--- config.mk ---
export PLATFORM = asap7
export DESIGN_NAME = operand_fetch_seq
export DESIGN_NICKNAME = d
export VERILOG_FILES = /design/src/rtl/cpu_ctrl_pkg.sv /design/src/rtl/opfetch_wait_ctr.sv /design/src/rtl/operand_fetch_seq.sv
export SDC_FILE = /design/constraint.sdc
export NUM_CORES = 1
export LEC_CHECK = 0
export ABC_AREA = 1
export BUFFER_PORTS_ARGS = -buffer_cell BUFx2_ASAP7_75t_R
export CAP_MARGIN = 15
export CORE_MARGIN = 3
export CORE_UTILIZATION = 50
export CORNER = BC
export CTS_BUF_LIST = BUFx16f_ASAP7_75t_R
export DETAILED_ROUTE_END_ITERATION = 6
export PLACE_DENSITY = 0.86
export SLEW_MARGIN = 20
export SYNTH_ARGS = -nofsm -noshare
export SYNTH_HDL_FRONTEND = slang
export SYNTH_SLANG_ARGS = --single-unit
--- constraint.sdc ---
# times in ps, capacitances in fF
create_clock -name clk -period 290 [get_ports clk]
set_clock_uncertainty 10 [all_clocks]
set_input_delay 0 -clock clk [delete_from_list [all_inputs] [get_ports clk]]
set_output_delay 0 -clock clk [all_outputs]
set_load 5 [all_outputs]
--- src/rtl/cpu_ctrl_pkg.sv ---
// Shared control-path types: operand-fetch states, count width helper
// and the register selectors the control FSM routes operands into.
package cpu_ctrl_pkg;

    typedef enum logic [2:0] {
        OPF_IDLE    = 3'd0,
        OPF_ADDR    = 3'd1,
        OPF_WAIT    = 3'd2,
        OPF_CAPTURE = 3'd3,
        OPF_DONE    = 3'd4
    } opf_state_e;

    typedef enum logic [2:0] {
        R8_B, R8_C, R8_D, R8_E,
        R8_H, R8_L, R8_A, R8_MHL
    } reg8_e;

    typedef enum logic [1:0] {
        R16_BC, R16_DE, R16_HL, R16_SP
    } reg16_e;

    function automatic int opf_cnt_w(input int max_bytes);
        return (max_bytes < 1) ? 1 : $clog2(max_bytes + 1);
    endfunction

endpackage

--- src/rtl/opfetch_wait_ctr.sv ---
// Loadable wait-state down-counter; expired once the count is at or
// below one, so a load of N yields N wait cycles.
module opfetch_wait_ctr #(
    parameter int W = 1
) (
    input  logic         clk,
    input  logic         rst,
    input  logic         load_i,
    input  logic [W-1:0] val_i,
    input  logic         dec_i,
    output logic         expired_o
);

    logic [W-1:0] cnt_q;

    always_ff @(posedge clk) begin
        if (rst) begin
            cnt_q <= '0;
        end else if (load_i) begin
            cnt_q <= val_i;
        end else if (dec_i && cnt_q != '0) begin
            cnt_q <= cnt_q - W'(1);
        end
    end

    assign expired_o = (cnt_q <= W'(1));

endmodule

--- src/rtl/operand_fetch_seq.sv ---
// Immediate-operand fetch sequencer, little-endian assembly.
// OPFETCH_MEM_READY_EN: WAIT additionally holds until mem_ready.
module operand_fetch_seq
    import cpu_ctrl_pkg::*;
#(
    parameter int ADDR_W      = 16,
    parameter int DATA_W      = 8,
    parameter int MAX_BYTES   = 2,
    parameter int WAIT_STATES = 1
) (
    input  logic                          clk,
    input  logic                          rst,
    input  logic                          start,
    input  logic                          abort,
    input  logic [$clog2(MAX_BYTES+1)-1:0] nbytes,
    input  logic [ADDR_W-1:0]             pc_in,
    input  logic [DATA_W-1:0]             mem_data,
    input  logic                          mem_ready,
    output logic [ADDR_W-1:0]             mem_addr,
    output logic                          mem_cs,
    output logic                          mem_oe,
    output logic                          busy,
    output logic                          done,
    output logic                          pc_wr,
    output logic [ADDR_W-1:0]             pc_out,
    output logic [DATA_W*MAX_BYTES-1:0]   operand
);

    localparam int CW  = opf_cnt_w(MAX_BYTES);
    localparam int WCW = (WAIT_STATES > 0) ?
                         $clog2(WAIT_STATES + 1) : 1;
    localparam logic [CW-1:0] MAXB = CW'(MAX_BYTES);

    opf_state_e                 state_q;
    logic [ADDR_W-1:0]          pc_q;
    logic [ADDR_W-1:0]          pc_inc;
    logic [ADDR_W-1:0]          mem_addr_q;
    logic [CW-1:0]              count_q;
    logic [CW-1:0]              count_d;
    logic [CW-1:0]              idx_q;
    logic [DATA_W*MAX_BYTES-1:0] operand_q;
    logic                       mem_cs_q;
    logic                       busy_q;
    logic                       done_q;
    logic                       pc_wr_q;
    logic                       ctr_load;
    logic                       ctr_dec;
    logic                       ctr_expired;
    logic                       wait_exit;

    assign count_d  = (nbytes > MAXB) ? MAXB : nbytes;
    assign pc_inc   = pc_q + ADDR_W'(1);
    assign ctr_load = (state_q == OPF_ADDR);
    assign ctr_dec  = (state_q == OPF_WAIT);

    opfetch_wait_ctr #(
        .W (WCW)
    ) u_wait_ctr (
        .clk       (clk),
        .rst       (rst),
        .load_i    (ctr_load),
        .val_i     (WCW'(WAIT_STATES)),
        .dec_i     (ctr_dec),
        .expired_o (ctr_expired)
    );

`ifdef OPFETCH_MEM_READY_EN
    assign wait_exit = ctr_expired && mem_ready;
`else
    logic unused_mem_ready;
    assign unused_mem_ready = mem_ready;
    assign wait_exit        = ctr_expired;
`endif

    always_ff @(posedge clk) begin
        if (rst) begin
            state_q    <= OPF_IDLE;
            pc_q       <= '0;
            mem_addr_q <= '0;
            count_q    <= '0;
            idx_q      <= '0;
            operand_q  <= '0;
            mem_cs_q   <= 1'b0;
            busy_q     <= 1'b0;
            done_q     <= 1'b0;
            pc_wr_q    <= 1'b0;
        end else begin
            done_q  <= 1'b0;
            pc_wr_q <= 1'b0;
            if (state_q != OPF_IDLE && abort) begin
                state_q  <= OPF_IDLE;
                mem_cs_q <= 1'b0;
                busy_q   <= 1'b0;
            end else begin
                unique case (state_q)
                    OPF_IDLE: begin
                        if (start) begin
                            pc_q      <= pc_in;
                            count_q   <= count_d;
                            idx_q     <= '0;
                            operand_q <= '0;
                            busy_q    <= 1'b1;
                            if (count_d == '0) begin
                                state_q <= OPF_DONE;
                                done_q  <= 1'b1;
                                pc_wr_q <= 1'b1;
                            end else begin
                                state_q    <= OPF_ADDR;
                                mem_addr_q <= pc_in;
                                mem_cs_q   <= 1'b1;
                            end
                        end
                    end
                    OPF_ADDR: begin
`ifdef OPFETCH_MEM_READY_EN
                        state_q <= OPF_WAIT;
`else
                        state_q <= (WAIT_STATES == 0) ?
                                   OPF_CAPTURE : OPF_WAIT;
`endif
                    end
                    OPF_WAIT: begin
                        if (wait_exit) begin
                            state_q <= OPF_CAPTURE;
                        end
                    end
                    OPF_CAPTURE: begin
                        operand_q[int'(idx_q)*DATA_W +: DATA_W]
                                 <= mem_data;
                        pc_q     <= pc_inc;
                        idx_q    <= idx_q + CW'(1);
                        if (idx_q == count_q - CW'(1)) begin
                            state_q  <= OPF_DONE;
                            mem_cs_q <= 1'b0;
                            done_q   <= 1'b1;
                            pc_wr_q  <= 1'b1;
                        end else begin
                            state_q    <= OPF_ADDR;
                            mem_addr_q <= pc_inc;
                        end
                    end
                    OPF_DONE: begin
                        state_q <= OPF_IDLE;
                        busy_q  <= 1'b0;
                    end
                    default: begin
                        state_q  <= OPF_IDLE;
                        mem_cs_q <= 1'b0;
                        busy_q   <= 1'b0;
                    end
                endcase
            end
        end
    end

    assign mem_addr = mem_addr_q;
    assign mem_cs   = mem_cs_q;
    assign mem_oe   = mem_cs_q;
    assign busy     = busy_q;
    assign done     = done_q;
    assign pc_wr    = pc_wr_q;
    assign pc_out   = pc_q;
    assign operand  = operand_q;

endmodule

==> results by group, run 1 <==
Yosys
  – Top_reg_cell synth: DFFHQNx1
  – XOR/XNOR share of the synthesized area: around 2.2%
  – Synth top cells by count: INVx1, NAND2x1, DFFHQNx1
  – Post-synth top area cell: DFFHQNx1
  – Yosys warns: 1
  – Yosys reg bits: just under 60
  – Synth Net Count: approximately 460
  – Syn Inst Count: 424
  – Largest family of logic cells by synthesized area: simple AND/OR/NAND/NOR gates
  – Cell with the most instances after synthesis: INVx1
  – Syn avg cell area: approximately 0.12 µm²
  – Top-area cell type share of the netlist area: between 30% and 40%
  – Cell variety after synth: 29
  – Mapped cell area: around 50 µm²
  – Adder-cell share of the synthesized area: 0%
  – Compound-gate portion of the synthesized area: between 20% and 30%
  – FFs w/ async S/R, synth: 0%
  – Simple-Gate Fraction of Synth Area: between 20% and 30%
  – Area contributors post-synth: DFFHQNx1, NAND2x1, AOI21x1
  – Sequential fraction of the synthesis area: between 30 and 40%

Cells and area
  – Fillers: 436
  – Layout area overhead: 34.0%
  – Final core occ: around 69%
  – Final net count: between 600 and 700
  – Register area: about 17 µm²
  – Antenna diodes: 0
  – Area occupied by multi-input gates: 28.4 µm²
  – Layout cell share with drive strength beyond 1: about two fifths

Drt
  – Wl on M2: roughly 420 µm
  – DRC errors left: 0
  – Vias: about 4200
  – DR iter-0 viols: 47
  – WL per Instance: ~2.0 µm
  – Post-Route WL: about 1300 µm
  – Via density per instance: between 6 and 7
  – DRT Pass-1 Iters: 4
  – M4 WL: about 130 µm
  – Routed wl M3: 658 µm
  – Post-route ant nets: 0

Clock tree
  – Clock Latency Late Sink: between 30 and 40 ps
  – CTS Buffer Depth: 2
  – Worst-path clk slew: 8 ps
  – CTS resizes: 0
  – CTS Sinks: a little under 60
  – CTS Buf Count: 9
  – CTS tree: done
  – Root Driver: BUFx16f
  – H-tree lvl count: 3

Floorplanning
  – Chip Width: 16.0 µm
  – Chip Height: 16.0 µm
  – Core region area: 97.1 µm²
  – Die ar.: around 260 µm²
  – FP Rows: 36
  – Ports: between 80 and 90
  – Initial cell density of the core: about half

Placement
  – Routability cong.: between 0.5 and 0.6
  – Input/output buffers: 82
  – Post-DP HPWL: just over 900 µm

Timing
  – Final Slew Violations: 0
  – RSZ-0062 raised after global routing: false
  – Slew @ Worst Pin: roughly 150 ps
  – Endpoints failing hold: 0
  – Period utilisation layout: 94.9%
  – Max Clk Rate: 3640 MHz
  – Setup TNS: 0 ps
  – Tmin final: approximately 280 ps
  – Final Setup Violations: 0
  – Relative slew slack: a little over half

Worst setup path
  – Critical Path Sink Type: flop
  – Critical Path RT: ~300 ps
  – WS Path Type: flop to flop
  – Crit path DAT: 293 ps
  – Largest fanout on the critical path: 16
  – Crit path launch type: flop

Hold path
  – Hold crit path type: input port to flop

Pwr
  – Peak VDD IR: around 7000 µV
  – Power per cell area: 16400 nW/µm²
  – Leak Pwr: 41.4 nW

Status
  – Status: completed

Global routing
  – Vias in the first global route: 4103
  – First-pass GRT wire length: about 2000 µm
  – GRT Overall Usage: around 6.1%
  – Largest net degree at the start of global routing: 29
  – GR Overflow Total: 0

Job
  – Max Cap Violations: 0
-- layout by cell type, fill, tap and decap left out, types with 12 or more instances in the layout --
master | Yosys | final
BUFx2 | 13 | 167
INVx1 | 70 | 71
NAND2x1 | 64 | 64
DFFHQNx1 | 58 | 58
NOR2x1 | 50 | 50
AOI21x1 | 46 | 46
AO21x1 | 26 | 26
OAI21x1 | 26 | 26
OA21x2 | 12 | 12
-- critical path, stage by stage, from the launching register on --
cell and delay, ps:
DFFHQNx1 50, NOR2x2 28, NAND2x2 33, NOR2x2 18, NOR2x2 13, INVx3 21
NAND3x2 43, NAND2x1 14, AOI21x1 10, BUFx2 16
-- worst paths after layout --
| path | endpoint | from | slack (ps) | cells past startpoint |
|---|---|---|---|---|
| min | pc_out[14] | pc_in[14] | 0.5 | 5 |
| max | mem_addr[6] | state_q[0] | 15 | 9 |
| min reg2reg | mem_cs | mem_cs | 37 | 2 |
| max reg2reg | mem_addr[6] | state_q[0] | 15 | 9 |
-- metal layers --
metal / vias to the layer above / track usage (%) / part of all wire (%)
M1: 1664 / - / -
M2: 2212 / 11.0 / 32
M3: 260 / 12.8 / 50
M4: 72 / 2.64 / 10
M5: 0 / 3.08 / 7.3
M6: 0 / 0 / 0
M7: - / 0 / 0
-- cell type report --
class,instances,area share [%]
clock inverters,6,0.521
clock buffers,10,4.77
multi-input cells,275,42.3
inverters,73,4.90
repair buffers,175,19.2
flip-flops and latches,58,25.2
well taps,72,3.13
-- logic make-up after synthesis --
family          Yosys count
compound gates          115
buf+inv                  91
flops                    58
simple gates            153
xor+xnor                  7
-- flip-flops by register name, indices dropped and copies added, names as in the netlist --
| name | cells |
|---|---|
| busy | 1 |
| count_q | 2 |
| idx_q | 2 |
| mem_addr | 16 |
| mem_cs | 1 |
| operand | 16 |
| pc_out | 16 |
| pc_wr | 1 |
| state_q | 3 |
-- timing repair --
action | 4_1_cts | 5_1_grt
endpoints found under the setup margin | 0 | 1
setup buffers | 0 | 3
hold endpoints to repair | 56 | 0
hold buffers | 85 | 0
-- through the flow --
step | setup WS, ps | total power, W | std cells | area, µm² | hold slack, ps
after global routing | 7.18 | 0.00112 | 669 | 67.2 | 0.266
after detailed placement | 14.9 | 0.000612 | 565 | 57.1 | 10.5
after global placement | 20.0 | 0.000609 | 565 | 57.1 | 10.4
final | 14.9 | 0.00110 | 669 | 67.2 | 0.547
after floorplan | 68.8 | 0.000564 | 424 | 50.2 | -4.78
after CTS | 3.39 | 0.00110 | 666 | 66.9 | 0.129
-- report_power, final --
| part | internal, W | total, W | switching [W] | leakage, nW |
|---|---|---|---|---|
| Sequential | 0.000340 | 0.000363 | 0.0000230 | 9.43 |
| Clock | 0.000318 | 0.000471 | 0.000153 | 3.46 |
| Combinational | 0.000105 | 0.000267 | 0.000161 | 28.5 |
Note: power is estimated with default switching activity, not from simulation.
==> run 2, diff against run 1 <==
ABC_AREA = default   (was 1)
PLACE_DENSITY = 0.87   (was 0.86)
==> results by group, run 2 <==
Drt
  – DRC errors left: 0 (unchanged)
  – M4 WL: 169 µm (+28%)
  – DRT Pass-1 Iters: 6 (+2)
  – Vias: 3856 (-8.4%)
  – Wl on M2: 388 µm (-8.3%)
  – DR iter-0 viols: 46 (-2.1%)
  – Post-route ant nets: 0 (unchanged)
  – Routed wl M3: 602 µm (-8.5%)
  – Post-Route WL: 1230 µm (-6.0%)
  – WL per Instance: 2.20 µm (+13%)
  – Via density per instance: 6.91 (+9.9%)

Yosys
  – Cell with the most instances after synthesis: INVx1
  – Syn avg cell area: 0.130 µm² (+10%)
  – Top-area cell type share of the netlist area: 36.8% (+3.1 points)
  – Mapped cell area: 45.9 µm² (-8.5%)
  – Post-synth top area cell: DFFHQNx1
  – Yosys reg bits: 58 (unchanged)
  – Synth top cells by count: INVx1, DFFHQNx1, AND2x2
  – Sequential fraction of the synthesis area: 36.8% (+3.1 points)
  – Area contributors post-synth: DFFHQNx1, INVx1, AO22x1
  – Top_reg_cell synth: DFFHQNx1
  – Synth Net Count: 383 (-16%)
  – Cell variety after synth: 40 (+38%)
  – FFs w/ async S/R, synth: 0% (unchanged)
  – Syn Inst Count: 352 (-17%)
  – Yosys warns: 1 (unchanged)

Timing
  – Slew @ Worst Pin: 93.4 ps (-53.4 ps)
  – Setup TNS: 0 ps (unchanged)
  – Relative slew slack: 70.8% (+17 points)
  – Tmin final: 237 ps (-38.1 ps)
  – Period utilisation layout: 81.7% (-13 points)
  – Max Clk Rate: 4220 MHz (+16%)
  – Final Setup Violations: 0 (unchanged)
  – Final Slew Violations: 0 (unchanged)
  – RSZ-0062 raised after global routing: false
  – Endpoints failing hold: 0 (unchanged)

Worst setup path
  – CP max-delay cell: DFFHQNx1
  – Crit path launch type: flop
  – WS Path Type: flop to flop
  – Critical Path Sink Type: flop
  – CP bufs+invs: 0 (-2)
  – CP Cell Sequence: XNOR2x1, OR3x1, AO21x2, NAND2x2, OA211x2
  – CP peak stage delay: 54 ps (+3 ps)
  – CP delay by family, top: simple AND/OR/NAND/NOR gates
  – Critical Path RT: 306 ps (-2 ps)
  – Crit path DAT: 253 ps (-40 ps)
  – Largest fanout on the critical path: 16 (unchanged)

Floorplanning
  – Chip Width: 15.6 µm (-2.7%)
  – Chip Height: 15.6 µm (-2.7%)
  – FP Rows: 34 (-5.6%)
  – Core region area: 87.7 µm² (-9.6%)
  – Initial cell density of the core: 52.3% (+0.67 points)
  – Die ar.: 243 µm² (-5.3%)
  – Ports: 84 (unchanged)

Cells and area
  – Layout area overhead: 30.9%
  – Antenna diodes: 0 (unchanged)
  – Final core occ: 68.5% (-0.68 points)
  – Final net count: 517 (-17%)
  – Most common cell after layout, fill and taps aside: BUFx2
  – Layout cell share with drive strength beyond 1: 48.4% (+8.2 points)
  – Most frequent cells in the layout: BUFx2, INVx1, DFFHQNx1

Global routing
  – Largest net degree at the start of global routing: 26 (-10%)
  – Vias in the first global route: 3628 (-12%)
  – First-pass GRT wire length: 1910 µm (-5.4%)
  – GRT Overall Usage: 6.06% (-0.010 points)
  – GR Overflow Total: 0 (unchanged)

Pwr
  – Leak Pwr: 35.7 nW (-14%)
  – Power per cell area: 21100 nW/µm² (+29%)
  – Peak VDD IR: 8570 µV (+22%)

Job
  – Max Cap Violations: 0 (unchanged)

Placement
  – Post-DP HPWL: 877 µm (-5.6%)
  – Routability cong.: 0.547 (-3.4%)
  – Input/output buffers: 82 (unchanged)

Clock tree
  – Worst-path clk slew: 9 ps (about the same)
  – Root Driver: BUFx16f
  – Clock Latency Late Sink: 38 ps (about the same)
  – H-tree lvl count: 3 (unchanged)
  – CTS Sinks: 58 (unchanged)
  – CTS Buffer Depth: 2 (unchanged)
  – CTS resizes: 0 (unchanged)
  – CTS Buf Count: 9 (unchanged)
  – CTS tree: done

Status
  – Status: completed

Hold path
  – Hold crit path type: input port to flop
-- run 2: cell families (layout without fill, tap and decap cells) --
kind of cell / Yosys count / in the layout / share of synthesized area, %
AND/OR/NAND/NOR: 93 / 93 / 20.1
XOR/XNOR: 6 / 6 / 2.13
buffers and inverters: 86 / 224 / 11.1
AO/OA/AOI/OAI: 109 / 109 / 29.8
flip-flops: 58 / 58 / 36.8
-- run 2: worst register-to-register path: cells and delay by family (launching register included) --
family,cells,stage delay [ps]
AND/OR/NAND/NOR,2,69
flip-flops,1,54
XOR/XNOR,1,25
AO/OA/AOI/OAI,2,69
-- run 2: layout make-up --
class / instances / area (µm²)
Fill cell: 391 / 27.6
Multi-Input combinational cell: 208 / 23.9
Sequential cell: 58 / 16.9
Timing Repair Buffer: 147 / 10.8
Clock buffer: 11 / 3.53
Inverter: 62 / 2.74
Tap cell: 68 / 1.98
Clock inverter: 4 / 0.248
-- run 2: where the power goes --
| part | switching, W | leakage (nW) | internal (W) |
|---|---|---|---|
| clock network | 0.000154 | 3.73 | 0.000347 |
| logic | 0.000201 | 22.6 | 0.000152 |
| registers | 0.0000432 | 9.42 | 0.000371 |
| total | 0.000398 | 35.7 | 0.000870 |
-- run 2: per-stage QoR --
step / hold WS (ps) / worst slack (ps) / power [W] / instance area, µm² / cells
2_1_floorplan: -4.31 / 88.0 / 0.000683 / 45.9 / 352
3_3_place_gp: 9.10 / 60.8 / 0.000749 / 52.1 / 485
3_5_place_dp: 9.54 / 57.2 / 0.000753 / 52.1 / 485
4_1_cts: 1.21 / 57.9 / 0.00127 / 60.1 / 558
5_1_grt: 2.48 / 49.6 / 0.00130 / 60.1 / 558
6_report: 2.18 / 53.0 / 0.00127 / 60.1 / 558
-- run 2: timing repair --
action | CTS | global route
endpoints found under the hold margin | 54 | 0
setup buffers | 0 | 0
hold buffers | 58 | 0
-- run 2: worst paths after layout --
| path | startpoint | endpoint | slack, ps | cells past startpoint |
|---|---|---|---|---|
| setup / recovery | idx_q[1] | mem_addr[6] | 53 | 5 |
| hold / removal | mem_data[2] | operand[10] | 2 | 5 |
| setup reg to reg | idx_q[1] | mem_addr[6] | 53 | 5 |
| hold reg to reg | mem_addr[1] | mem_addr[1] | 31 | 1 |
-- run 2: metal layers --
layer	vias up	part of all wire (%)	GRT usage [%]
M1	1481	-	-
M2	1988	32	11.6
M5	2	5.6	2.50
M7	-	0	0
M4	66	14	3.07
M6	0	0	0
M3	319	49	12.3
==> run 3, diff against run 2 <==
clock period = 250 ps   (was 290 ps; I/O delays follow)
==> results by group, run 3 (synthesis gave the netlist of run 2 again) <==
Drt
  – Post-Route WL: 1220 µm (-1.1%)
  – Vias: 3805 (-1.3%)
  – WL per Instance: 2.17 µm (-1.5%)
  – DR iter-0 viols: 63 (+37%)
  – Via density per instance: 6.79 (-1.7%)
  – DRT Pass-1 Iters: 4 (-2)
  – Post-route ant nets: 0 (unchanged)
  – DRC errors left: 0 (unchanged)

Status
  – Status: completed

Clock tree
  – Root Driver: BUFx16f
  – Post-CTS Setup Repair Bufs: 0 (unchanged)
  – Worst-path clk slew: 8 ps (-2 ps)
  – CTS Sinks: 58 (unchanged)
  – H-tree lvl count: 3 (unchanged)
  – CTS Buffer Depth: 2 (unchanged)
  – CTS Buf Count: 9 (unchanged)
  – Clock Latency Late Sink: 36 ps (-2 ps)
  – CTS tree: done

Worst setup path
  – WS Path Type: flop to flop
  – Critical Path Sink Type: flop
  – Critical Path RT: 265 ps (-41 ps)
  – Flop-to-flop setup slack: 19 ps (-34 ps)
  – Crit path launch type: flop
  – Crit path DAT: 246 ps (-7 ps)
  – Largest fanout on the critical path: 16 (unchanged)

Timing
  – Setup ws final: 19.0 ps (-34.1 ps)
  – Setup TNS: 0 ps (unchanged)
  – Relative slew slack: 74.5% (+3.7 points)
  – Max Clk Rate: 4330 MHz (+2.6%)
  – Tmin final: 231 ps (-5.93 ps)
  – Slew @ Worst Pin: 81.4 ps (-11.9 ps)
  – Fin Hold WS: 2.43 ps (+0.258 ps)
  – Period utilisation layout: 92.4% (+11 points)
  – RSZ-0062 raised after global routing: false
  – Final Slew Violations: 0 (unchanged)
  – Final Setup Violations: 0 (unchanged)
  – Endpoints failing hold: 0 (unchanged)

Placement
  – Routability cong.: 0.541 (-0.95%)
  – DP Area: 52.2 µm² (+0.17%)
  – Post-DP HPWL: 876 µm (about the same)
  – Input/output buffers: 82 (unchanged)
  – Pre-CTS setup slack: 20.4 ps (-36.8 ps)

Cells and area
  – Fin area: 60.0 µm² (-0.19%)
  – Antenna diodes: 0 (unchanged)
  – Layout cell share with drive strength beyond 1: 48.4% (about the same)
  – Most common cell after layout, fill and taps aside: BUFx2
  – Final net count: 518 (+0.19%)
  – Most frequent cells in the layout: BUFx2, INVx1, DFFHQNx1
  – Fillers: 395 (+1.0%)
  – Layout area overhead: 30.7%

Floorplanning
  – Chip Width: 15.6 µm (unchanged)
  – Chip Height: 15.6 µm (unchanged)
  – Die ar.: 243 µm² (unchanged)
  – Initial cell density of the core: 52.3% (unchanged)
  – Core region area: 87.7 µm² (unchanged)
  – Ports: 84 (unchanged)
  – FP Rows: 34 (unchanged)

Pwr
  – Power per cell area: 24000 nW/µm² (+14%)
  – Peak VDD IR: 10200 µV (+19%)
  – Leak Pwr: 35.6 nW (-0.33%)

Global routing
  – GR Overflow Total: 0 (unchanged)
  – Largest net degree at the start of global routing: 26 (unchanged)
  – First-pass GRT wire length: 1830 µm (-4.2%)
  – Vias in the first global route: 3578 (-1.4%)
  – GRT Overall Usage: 5.86% (-0.20 points)

Hold path
  – Hold crit path type: input port to flop

Job
  – Max Cap Violations: 0 (unchanged)
-- run 3: cell type report --
class,instances,area [µm²],area share [%]
Clock inverter,6,0.365,0.608
Clock buffer,10,3.21,5.35
Inverter,62,2.74,4.57
Multi-Input combinational cell,208,23.9,39.8
Timing Repair Buffer,148,10.9,18.2
Sequential cell,58,16.9,28.2
Tap cell,68,1.98,3.30
-- run 3: worst max-delay path: stages, from the launching register on --
cell and delay [ps]:
DFFHQNx1 53, XNOR2x1 25, OR3x1 24, AO21x2 34, NAND2x2 40, OA211x2 30
-- run 3: repair_timing --
| action | CTS | global route |
|---|---|---|
| hold buffers | 58 | 0 |
| setup endpoints to repair | 0 | 0 |
| resized for setup | 0 | 0 |
| endpoints found under the hold margin | 53 | 0 |
-- run 3: routing by layer --
metal | up-vias | part of all wire [%] | wire [µm] | global-route usage, %
M5 | 0 | 6.6 | 80 | 2.82
M4 | 66 | 13 | 156 | 3.19
M2 | 1988 | 33 | 401 | 10.9
M3 | 267 | 48 | 578 | 11.7
M1 | 1484 | - | - | -
M7 | - | 0 | 0 | 0
M6 | 0 | 0 | 0 | 0
-- run 3: worst paths after layout --
path / startpoint / end / cells past startpoint
setup / recovery: idx_q[1] / mem_addr[0] / 5
setup reg to reg: idx_q[1] / mem_addr[0] / 5
hold reg to reg: mem_addr[14] / mem_addr[14] / 1
hold / removal: pc_in[10] / pc_out[10] / 4
-- run 3: stage by stage --
step           util [%]  std cells  power, W
6_report           68.4        560   0.00144
5_1_grt            68.4        560   0.00147
4_1_cts            68.4        560   0.00144
3_5_place_dp       59.5        486  0.000874
3_3_place_gp       59.5        486  0.000870
2_1_floorplan         -        352  0.000792
-- run 3: where the power goes --
part           internal, W  switching (W)  total [W]
registers         0.000430      0.0000513   0.000482
logic             0.000177       0.000232   0.000409
clock network     0.000370       0.000179   0.000549
